## config.mk

```make
export PLATFORM = ihp-sg13g2
export DESIGN_NAME = pc_gen
export DESIGN_NICKNAME = d
export VERILOG_FILES = /design/src/rtl/pc_gen.sv
export SDC_FILE = /design/constraint.sdc
export NUM_CORES = 1
export LEC_CHECK = 0
export CAP_MARGIN = 10
export CORE_MARGIN = 25
export CORE_UTILIZATION = 55
export CTS_CLUSTER_DIAMETER = 30
export DETAILED_ROUTE_END_ITERATION = 8
export DONT_BUFFER_PORTS = 1
export PLACE_DENSITY = 0.69
export SLEW_MARGIN = 20
export SYNTH_ARGS = -nofsm -noshare
export SYNTH_HDL_FRONTEND = slang
export SYNTH_SLANG_ARGS = --single-unit
```

## constraint.sdc

```tcl
create_clock -name clk -period 2.6 [get_ports clk]
set_clock_uncertainty 0.15 [all_clocks]
set_input_delay 0.52 -clock clk [delete_from_list [all_inputs] [get_ports clk]]
set_output_delay 0.52 -clock clk [all_outputs]
set_load 0.05 [all_outputs]
```

## src/rtl/pc_gen.sv

```systemverilog
//------------------------------------------------------------------------------
// Module      : pc_gen
// Description : Program-counter generator with start-up, fetch and trap FSM.
// Revision    : 1.0 - initial release
//------------------------------------------------------------------------------
`default_nettype none

module pc_gen #(
    parameter logic [31:0] RESET_VECTOR = 32'h0000_0000,
    parameter logic [31:0] TRAP_VECTOR  = 32'h0000_0100
) (
    input  logic        clk,
    input  logic        rst,
    input  logic [31:0] pcp4,
    input  logic        branch_taken,
    input  logic [31:0] branch_target,
    input  logic        jalr_en,
    input  logic [31:0] jalr_target,
    input  logic        stall,
    input  logic        imem_ready,
    output logic [31:0] pc,
    output logic        imem_req,
    output logic        instr_valid,
    output logic        misaligned,
    output logic [31:0] bad_pc
);

    localparam logic [1:0] c_st_reset = 2'd0;
    localparam logic [1:0] c_st_fetch = 2'd1;
    localparam logic [1:0] c_st_trap  = 2'd2;

    logic [1:0]  r_state;
    logic [1:0]  w_state_nxt;
    logic [31:0] r_pc;
    logic [31:0] r_bad_pc;
    logic [31:0] w_next_pc;
    logic        w_req;
    logic        w_valid;
    logic        w_trap;

    // JALR has priority over a taken branch; its bit 0 is always cleared.
    always_comb begin
        w_next_pc = pcp4;
        if (jalr_en) begin
            w_next_pc = {jalr_target[31:1], 1'b0};
        end else if (branch_taken) begin
            w_next_pc = branch_target;
        end
    end

    assign w_req   = (r_state == c_st_fetch) & ~stall;
    assign w_valid = w_req & imem_ready;
    assign w_trap  = w_valid & (w_next_pc[1:0] != 2'b00);

    always_comb begin
        w_state_nxt = r_state;
        case (r_state)
            c_st_reset: w_state_nxt = c_st_fetch;
            c_st_fetch: if (w_trap) w_state_nxt = c_st_trap;
            c_st_trap:  w_state_nxt = c_st_fetch;
            default:    w_state_nxt = c_st_reset;
        endcase
    end

    always_ff @(posedge clk) begin
        if (rst) begin
            r_state  <= c_st_reset;
            r_pc     <= RESET_VECTOR;
            r_bad_pc <= 32'h0000_0000;
        end else begin
            r_state <= w_state_nxt;
            if (w_trap) begin
                r_bad_pc <= w_next_pc;
                r_pc     <= TRAP_VECTOR;
            end else if (w_valid) begin
                r_pc <= w_next_pc;
            end
        end
    end

    assign pc          = r_pc;
    assign bad_pc      = r_bad_pc;
    assign imem_req    = w_req;
    assign instr_valid = w_valid;
    assign misaligned  = (r_state == c_st_trap);

endmodule

`default_nettype wire
```

==> results.tsv, run 1 <==
metric	value	unit
status	finished, violations left	
violations	fanout limit	
slew_violations	0	
pre_cts_slack	0.691	ns
max-cap-violations	0	
diodes	0	
n_fill_cell	597	
dieWidth	158	um
antenna_found_initial	0	
place_congestion	0.597	
netlist_area	6440	um^2
clk_path_buf_depth	2	
crit_type	flop to output pin	
setup_tns	0	ns
layout.nets	546	
syn2layout_area_growth	12.7	%
start_util	0.566	
whs	0.0993	ns
route.antenna.remaining_nets	0	
clkTransAtPathRegs	0.03	ns
critPathCapture	instr_valid	
numCtsBuffers	17	
cts_tree	done	
ys_seq_elements	66	
r2r_start	r_state[0]$_SDFFE_PP0P_	
worstSetupEndpointType	output pin	
hpwl	12.0	mm
clock.fmax	550	MHz
std_cell_rows	28	
ff2ff_setup_slack	1.12	ns
drive_gt1_frac	0.0395	
drv_fanout	1	
path_max_fanout	7	
hold_viol	0	
crit_start	r_state[0]$_SDFFE_PP0P_	
wl	15.0	mm
grt_pass1_wl	21.3	mm
ios	169	
setup_violations	0	
tap_cells	0	
core_area	11400	um^2
holdCritPathClass	primary input to flop	
p_leak	0.290	uW
worst_pin_slew	0.500	ns
firstDrtPassIters	4	
grt_usage	0.0815	
placed_area	6790	um^2
final_util	0.638	
peakVddDrop	0.00487	V
insertion_delay	0.33	ns
drc	0	
cts-resized-gates	0	
avgSynthCellArea	17.3	um^2
fin_ws	0.781	ns
crit_required	1.93	ns
cts.htree.levels	4	
rsz0062_at_grt	no	
netlist_instances	372	
ys_types	21	
vias_per_cell	5.62	
grt_max_degree	69	
hold_buffers	0	
final_cell_area	7260	um^2
period_share	0.699	
worstPathArrival	1.15	ns
period_needed	1.82	ns
gr-total-overflow	0	
ys_warn_count	1	
dieHeight	158	um
numClockSinks	66	
portBuffers	0	
start_kind	flop	
grt_pass1_vias	2757	
seq_area_frac_synth	0.502	
drtIter0Drc	120	
powerDensity	329	nW/um^2
cts_root_buffer	buf_4	
ff2ff_path_depth	5	
post-cts-setup-buffers	0	
wl_per_cell	32.9	um
worstReg2RegEnd	bad_pc[9]$_SDFFE_PP0P_	
die-area	25000	um^2
slew_headroom	0.800	
vias	2564	
Yosys cell counts (all sizes together):
cell type,n,area share
a21o,2,0.0039
a21oi,34,0.049
a221oi,1,0.0023
and2,33,0.046
buf,28,0.037
dfrbpq,66,0.50
inv,4,0.0034
mux2,62,0.17
nand2,31,0.035
nand2b,2,0.0028
nand3,2,0.0028
nor2,33,0.037
nor2b,34,0.048
nor3,1,0.0014
nor4,1,0.0017
o21ai,33,0.046
or2,4,0.0056
tiehi,1,0.0011
power by group:
part	internal (uW)	switching, uW
clock network	479	297
registers	1410	55.4
logic	72.2	75.5
total	1960	427
through the flow:
stage | total power (uW) | std cells
finish | 2390 | 456
global route | 2470 | 456
CTS | 2400 | 456
detailed placement | 1630 | 425
global placement | 1620 | 425
floorplan | 1610 | 437
cells by family after synthesis:
logic type | count (synthesis) | share of synthesized area
AOI/OAI and AO/OA | 70 | 0.101
buffers and inverters | 32 | 0.0403
DFF | 66 | 0.502
muxes | 62 | 0.175
other | 1 | 0.00113
and+or+nand+nor | 141 | 0.181
layout by cell type (no fill, tap or decap), drive strengths merged:
| cell type | count |
|---|---|
| a21o | 2 |
| a21oi | 34 |
| a221oi | 1 |
| and2 | 33 |
| buf | 33 |
| dfrbpq | 66 |
| inv | 18 |
| mux2 | 62 |
| nand2 | 31 |
| nand2b | 2 |
| nand3 | 2 |
| nor2 | 33 |
| nor2b | 34 |
| nor3 | 1 |
| nor4 | 1 |
| o21ai | 33 |
| or2 | 4 |
| tiehi | 66 |
critical path, stage by stage, from the launching register on:
cell and delay [ns]:
dfrbpq_1 0.21, nor2b_1 0.15, nand2_1 0.19, inv_1 0.26
flip-flops by register name, summed over array words and instances, names as in the netlist:
register	flops
r_state	2
pc	32
bad_pc	32
per-layer routing:
| metal | track usage | part of all wire | routed length (um) | up-vias |
|---|---|---|---|---|
| Metal1 | - | - | - | 1385 |
| Metal2 | 0.205 | 0.55 | 8240 | 1160 |
| Metal3 | 0.130 | 0.44 | 6600 | 19 |
| Metal4 | 0 | 0.011 | 168 | 0 |
| Metal5 | 0 | 0 | 0 | - |
worst min-delay path by stage:
stage | start | to | slack [ns] | depth (start not counted)
after global placement | r_state[0]$_SDFFE_PP0P_ | r_state[0]$_SDFFE_PP0P_ | 0.20 | 2
final | rst | bad_pc[1]$_SDFFE_PP0P_ | 0.1 | 1
after CTS | rst | bad_pc[1]$_SDFFE_PP0P_ | 0.12 | 1
after detailed placement | r_state[0]$_SDFFE_PP0P_ | r_state[0]$_SDFFE_PP0P_ | 0.21 | 2
after global routing | rst | bad_pc[0]$_SDFFE_PP0P_ | 0.13 | 1
after floorplan | r_state[0]$_SDFFE_PP0P_ | r_state[0]$_SDFFE_PP0P_ | 0.18 | 2
final cells by class:
type / instances / area [um^2] / area share
Clock buffer: 17 / 392 / 0.0540
Clock inverter: 14 / 76.2 / 0.0105
Inverter: 4 / 21.8 / 0.00300
Multi-Input combinational cell: 273 / 2940 / 0.405
Sequential cell: 66 / 3230 / 0.445
Tie cell: 66 / 479 / 0.0660
Timing Repair Buffer: 16 / 116 / 0.0160
Note: power is estimated with default switching activity, not from simulation.
==> run 2, diff against run 1 <==
ABC_AREA = 1   (was not set)
clock period = 1.9 ns   (was 2.6 ns; I/O delays follow)
==> run 2 against run 1 <==
The run still ends with fanout limit unresolved; worst hold slack worse by 0.0029 ns; die area decreased by 0.56%; sequential share of layout area down 0.67 points; total power rose by 38%; design area rose by 1.5%; non-clock buffer count grew 38; combinational power grew 37%; critical path type unchanged; critical endpoint unchanged.
==> results.tsv, run 2 <==
metric	value	unit	change
status	finished, violations left		unchanged
violations	fanout limit		unchanged
worstPathArrival	1.20	ns	was 1.15 ns
wl_per_cell	30.4	um	was 32.9 um
insertion_delay	0.33	ns	about the same
numClockSinks	66		unchanged
rsz0062_at_grt	no		unchanged
grt_max_degree	34		was 69
crit_family	buffers and inverters		was simple AND/OR/NAND/NOR gates
netlist_instances	441		was 372
wl_metal4	533	um	was 168 um
most-common-layout-cells	127 x nand2_1, 92 x a21oi_1, 66 x dfrbpq_1, 66 x tiehi, 49 x buf_1		was 66 x dfrbpq_1, 66 x tiehi, 62 x mux2_1
worstPathBufferInverterCount	3		was 1
drive_gt1_frac	0.0472		was 0.0395
clk_path_buf_depth	2		unchanged
start_util	0.564		was 0.566
avgSynthCellArea	14.5	um^2	was 17.3 um^2
numCtsBuffers	17		unchanged
tap_cells	0		unchanged
hold_viol	0		unchanged
cts-resized-gates	0		unchanged
powerDensity	448	nW/um^2	was 329 nW/um^2
vias	3241		was 2564
n_fill_cell	620		was 597
synthTopCellsByArea	dfrbpq_1 51%, nand2_1 14%, a21oi_1 13%		was dfrbpq_1 50%, mux2_1 17%, nor2b_1 4.8%
wl_metal2	8.55	mm	was 8.24 mm
drv_fanout	1		unchanged
ys_seq_elements	66		unchanged
drc	0		unchanged
period_needed	1.73	ns	
gr-total-overflow	0		unchanged
synth_most_common_cell	nand2_1		was dfrbpq_1
multi_input_area	2740	um^2	was 2940 um^2
dieHeight	158	um	about the same
peakVddDrop	0.00677	V	was 0.00487 V
cts_tree	done		unchanged
crit_required	1.37	ns	was 1.93 ns
netlist_area	6390	um^2	was 6440 um^2
place_congestion	0.597		unchanged
route.antenna.remaining_nets	0		unchanged
vias_per_cell	5.88		was 5.62
layout.nets	641		was 546
firstDrtPassIters	5		was 4
antenna_found_initial	0		unchanged
slew_headroom	0.821		was 0.800
cts_root_buffer	buf_4		unchanged
clkTransAtPathRegs	0.03	ns	about the same
setup_violations	0		unchanged
worst_pin_slew	0.449	ns	was 0.500 ns
grt_pass1_wl	23.9	mm	was 21.3 mm
cts.htree.levels	4		unchanged
syn2layout_area_growth	15.4	%	was 12.7%
wl	16.7	mm	was 15.0 mm
ios	169		unchanged
post-cts-setup-buffers	0		unchanged
worstSetupEndpointType	output pin		unchanged
holdCritPathClass	primary input to flop		unchanged
max-cap-violations	0		unchanged
period_share	0.908		
ys_warn_count	1		unchanged
netlist.area_leader.share	0.506		was 0.502
core_area	11300	um^2	was 11400 um^2
totalPowerFinal	3310	uW	was 2390 uW
hpwl	13.9	mm	was 12.0 mm
fin_ws	0.174	ns	was 0.781 ns
hold_buffers	1		was 0
drtIter0Drc	132		was 120
std_cell_rows	28		unchanged
seq_area	3230	um^2	unchanged
final_util	0.651		was 0.638
portBuffers	0		unchanged
ys.flop_type	dfrbpq_1		unchanged
start_kind	flop		unchanged
grt_pass1_vias	3142		was 2757
ys_types	17		was 21
setup_tns	0	ns	unchanged
path_cells	inv_1 -> nand2_1 -> nor3_2 -> buf_1 -> buf_2		was nor2b_1 -> nand2_1 -> inv_1
yosys.area.top_type	dfrbpq_1		unchanged
p_leak	0.269	uW	was 0.290 uW
cpPeakStageDelay	0.21	ns	was 0.26 ns
seq_area_frac_synth	0.506		was 0.502
dr_wl_metal3	7.64	mm	was 6.60 mm
dieWidth	158	um	about the same
pre_cts_slack	0.181	ns	was 0.691 ns
path_max_fanout	7		unchanged
clock.fmax	579	MHz	
diodes	0		unchanged
die-area	24900	um^2	was 25000 um^2
grt_usage	0.0903		was 0.0815
synth_common_cells	127 x nand2_1, 92 x a21oi_1, 66 x dfrbpq_1		was 66 x dfrbpq_1, 62 x mux2_1, 34 x nor2b_1
crit_type	flop to output pin		unchanged
final_common_cell	nand2_1		
slew_violations	0		unchanged
critPathSlowestCell	buf_2		was inv_1
## run 2: changes by cell type in the layout (fill, tap and decap cells not counted), moves of 3 or more
| cell | before | now |
|---|---|---|
| a21oi_1 | 33 | 92 |
| mux2_1 | 62 | 0 |
| nand3_1 | 2 | 33 |
| nor2b_1 | 34 | 0 |
| o21ai_1 | 33 | 1 |
| and2_1 | 33 | 0 |
| nor2_1 | 33 | 38 |
| or2_1 | 4 | 0 |
| buf_1 | 16 | 49 |
| buf_2 | 0 | 3 |
| nand2_1 | 31 | 127 |
| nand4_1 | 0 | 30 |
## run 2: path summary, 6_finish.rpt
check                           from                       to  slack (ns)  depth (start not counted)
max reg2reg  r_state[1]$_SDFFE_PP0P_      pc[24]$_SDFFE_PP0P_        0.42                          9
min reg2reg  r_state[0]$_SDFFE_PP0P_  r_state[0]$_SDFFE_PP0P_        0.16                          1
min                            stall  bad_pc[31]$_SDFFE_PP0P_         0.1                          3
max          r_state[1]$_SDFFE_PP0P_              instr_valid        0.17                          5
## run 2: per-stage QoR
step	std cells	hold WS, ns	area (um^2)
3_3_place_gp	519	0.129	6890
2_1_floorplan	506	0.113	6860
3_5_place_dp	519	0.147	6890
4_1_cts	551	0.0883	7370
5_1_grt	551	0.0820	7370
6_report	551	0.0964	7370
## run 2: routing by layer
layer   global-route usage  part of all wire
Metal5                   0                 0
Metal4                   0             0.032
Metal3               0.145              0.46
Metal2               0.226              0.51
## run 2: cell type report
cell class              count  area share
flip-flops and latches     66       0.439
multi-input cells         328       0.372
tie cells                  66      0.0650
repair buffers             54      0.0561
clock buffers              17      0.0532
clock inverters            14      0.0103
inverters                   6     0.00492
## run 2: cell families (layout without fill, tap and decap cells)
group / Yosys count / after routing / synth area share
other: 1 / 66 / 0.00114
AO/OA/AOI/OAI: 93 / 93 / 0.132
flip-flops: 66 / 66 / 0.506
AND/OR/NAND/NOR: 235 / 235 / 0.297
buffers and inverters: 46 / 91 / 0.0639
## run 2: worst min-delay path: stages
cell     delay [ns]
nor3_2         0.05
nand4_1        0.06
nand2_1        0.05
## run 2: power by group
group	internal, uW	switching, uW
logic	60.4	143
registers	1940	97.5
clock network	656	410
==> run 3, diff against run 2 <==
ABC_AREA = not set   (was 1)
CTS_CLUSTER_SIZE = 4   (was not set)
==> run 3 against run 2 <==
Core utilization down 0.80 points; the run ends with hold timing, fanout limit unresolved; sequential power decreased by 2%; first-iteration DRC count shrank 20%.
==> results.tsv, run 3 (synthesized netlist as in run 1, its figures left out) <==
metric	value	unit	change
path_max_fanout	7		unchanged
cts.htree.levels	4		unchanged
drc	0		unchanged
cpPeakStageDelay	0.26	ns	was 0.21 ns
status	finished, violations left		unchanged
firstDrtPassIters	4		was 5
vias	2571		was 3241
grt_pass1_vias	2778		was 3142
whs	-0.0229	ns	was 0.0964 ns
dr_wl_metal3	6.63	mm	was 7.64 mm
core_area	11400	um^2	was 11300 um^2
wl_per_cell	32.5	um	was 30.4 um
syn2layout_area_growth	13.5	%	was 15.4%
vias_per_cell	5.60		was 5.88
p_leak	0.295	uW	was 0.269 uW
drtIter0Drc	105		was 132
period_needed	1.66	ns	was 1.73 ns
tap_cells	0		unchanged
worst_pin_slew	0.527	ns	was 0.449 ns
insertion_delay	0.33	ns	about the same
powerDensity	449	nW/um^2	was 448 nW/um^2
die-area	25000	um^2	was 24900 um^2
numCtsBuffers	17		unchanged
ios	169		unchanged
violations	hold timing, fanout limit		was fanout limit
drv_fanout	1		unchanged
place_congestion	0.596		was 0.597
setup_violations	0		unchanged
setup_tns	0	ns	unchanged
portBuffers	0		unchanged
cts_root_buffer	buf_4		unchanged
clkTransAtPathRegs	0.03	ns	about the same
holdCritPathClass	primary input to flop		unchanged
period_share	0.876		was 0.908
drive_gt1_frac	0.0479		was 0.0472
diodes	0		unchanged
fin_ws	0.236	ns	was 0.174 ns
start_util	0.566		was 0.564
rsz0062_at_grt	no		unchanged
r2r_start	r_state[0]$_SDFFE_PP0P_		was r_state[1]$_SDFFE_PP0P_
dieHeight	158	um	about the same
wl_metal4	146	um	was 533 um
grt_usage	0.0809		was 0.0903
max-cap-violations	0		unchanged
hpwl	12.1	mm	was 13.9 mm
hold_viol	2		was 0
dieWidth	158	um	about the same
pre_cts_slack	0.288	ns	was 0.181 ns
crit_type	flop to output pin		unchanged
std_cell_rows	28		unchanged
clk_path_buf_depth	2		unchanged
wl_metal2	8.14	mm	was 8.55 mm
crit_required	1.37	ns	about the same
path_cells	nor2b_1 -> nand2_1 -> inv_1		was inv_1 -> nand2_1 -> nor3_2 -> buf_1 -> buf_2
route.antenna.remaining_nets	0		unchanged
start_kind	flop		unchanged
worstSetupEndpointType	output pin		unchanged
layout.nets	549		was 641
wl	14.9	mm	was 16.7 mm
grt_max_degree	68		was 34
clock.fmax	601	MHz	was 579 MHz
grt_pass1_wl	21.3	mm	was 23.9 mm
peakVddDrop	0.00749	V	was 0.00677 V
slew_violations	0		unchanged
numClockSinks	66		unchanged
most-common-layout-cells	66 x dfrbpq_1, 66 x tiehi, 62 x mux2_1		was 127 x nand2_1, 92 x a21oi_1, 66 x dfrbpq_1, 66 x tiehi, 49 x buf_1
cts_tree	done		unchanged
antenna_found_initial	0		unchanged
crit_start	r_state[0]$_SDFFE_PP0P_		was r_state[1]$_SDFFE_PP0P_
slew_headroom	0.790		was 0.821
gr-total-overflow	0		unchanged
critPathSlowestCell	inv_1		was buf_2
worstPathArrival	1.13	ns	was 1.20 ns
hold_start	rst		was stall
## run 3: cell types whose count changed in the layout (fill, tap and decap cells not counted), moves of 4 or more
| cell | before | now |
|---|---|---|
| nor2_1 | 38 | 33 |
| nand3_1 | 33 | 2 |
| mux2_1 | 0 | 62 |
| and2_1 | 0 | 33 |
| buf_1 | 49 | 14 |
| or2_1 | 0 | 4 |
| nand2_1 | 127 | 31 |
| o21ai_1 | 1 | 33 |
| nor2b_1 | 0 | 34 |
| a21oi_1 | 92 | 33 |
| nand4_1 | 30 | 0 |
## run 3: cell type report
cell class / instances / area (um^2)
Fill cell: 556 / 4070
Sequential cell: 66 / 3230
Multi-Input combinational cell: 273 / 2940
Tie cell: 66 / 479
Clock buffer: 17 / 392
Timing Repair Buffer: 19 / 169
Clock inverter: 14 / 76.2
Inverter: 4 / 21.8
## run 3: power by group
| group | total, uW | internal, uW | switching [uW] |
|---|---|---|---|
| Sequential | 2000 | 1930 | 75.8 |
| Combinational | 206 | 102 | 103 |
| Clock | 1070 | 656 | 415 |
## run 3: timing repair
item                      CTS  global route
hold buffers                1             0
hold endpoints to repair    2             0
setup buffers               0             0
resized for setup           0             0
## run 3: per-layer routing
metal | global-route usage | part of all wire | vias up
Metal1 | - | - | 1396
Metal2 | 0.207 | 0.55 | 1153
Metal3 | 0.126 | 0.44 | 22
Metal4 | 0 | 0.0098 | 0
Metal5 | 0 | 0 | -
## run 3: path summary, 6_finish.rpt
path         slack (ns)  depth (start not counted)                 endpoint
max reg2reg        0.55                          5  bad_pc[21]$_SDFFE_PP0P_
min               -0.02                          1  r_state[1]$_SDFFE_PP0P_
max                0.24                          3              instr_valid
min reg2reg        0.22                          2  r_state[0]$_SDFFE_PP0P_
## run 3: critical path: cells and delay by family, from the launching register on
kind	cells	cell delay [ns]
simple gates	2	0.34
buf+inv	1	0.26
flops	1	0.20
## run 3: per-stage QoR
stage                      util  std cells  area, um^2  hold slack, ns  power, uW
final                     0.643        459        7310         -0.0229       3280
after global routing      0.643        459        7310          0.0339       3390
after CTS                 0.643        459        7310        0.000115       3300
after detailed placement  0.600        427        6830           0.210       2230
after global placement    0.600        427        6830           0.201       2220
after floorplan               -        437        6910           0.180       2210
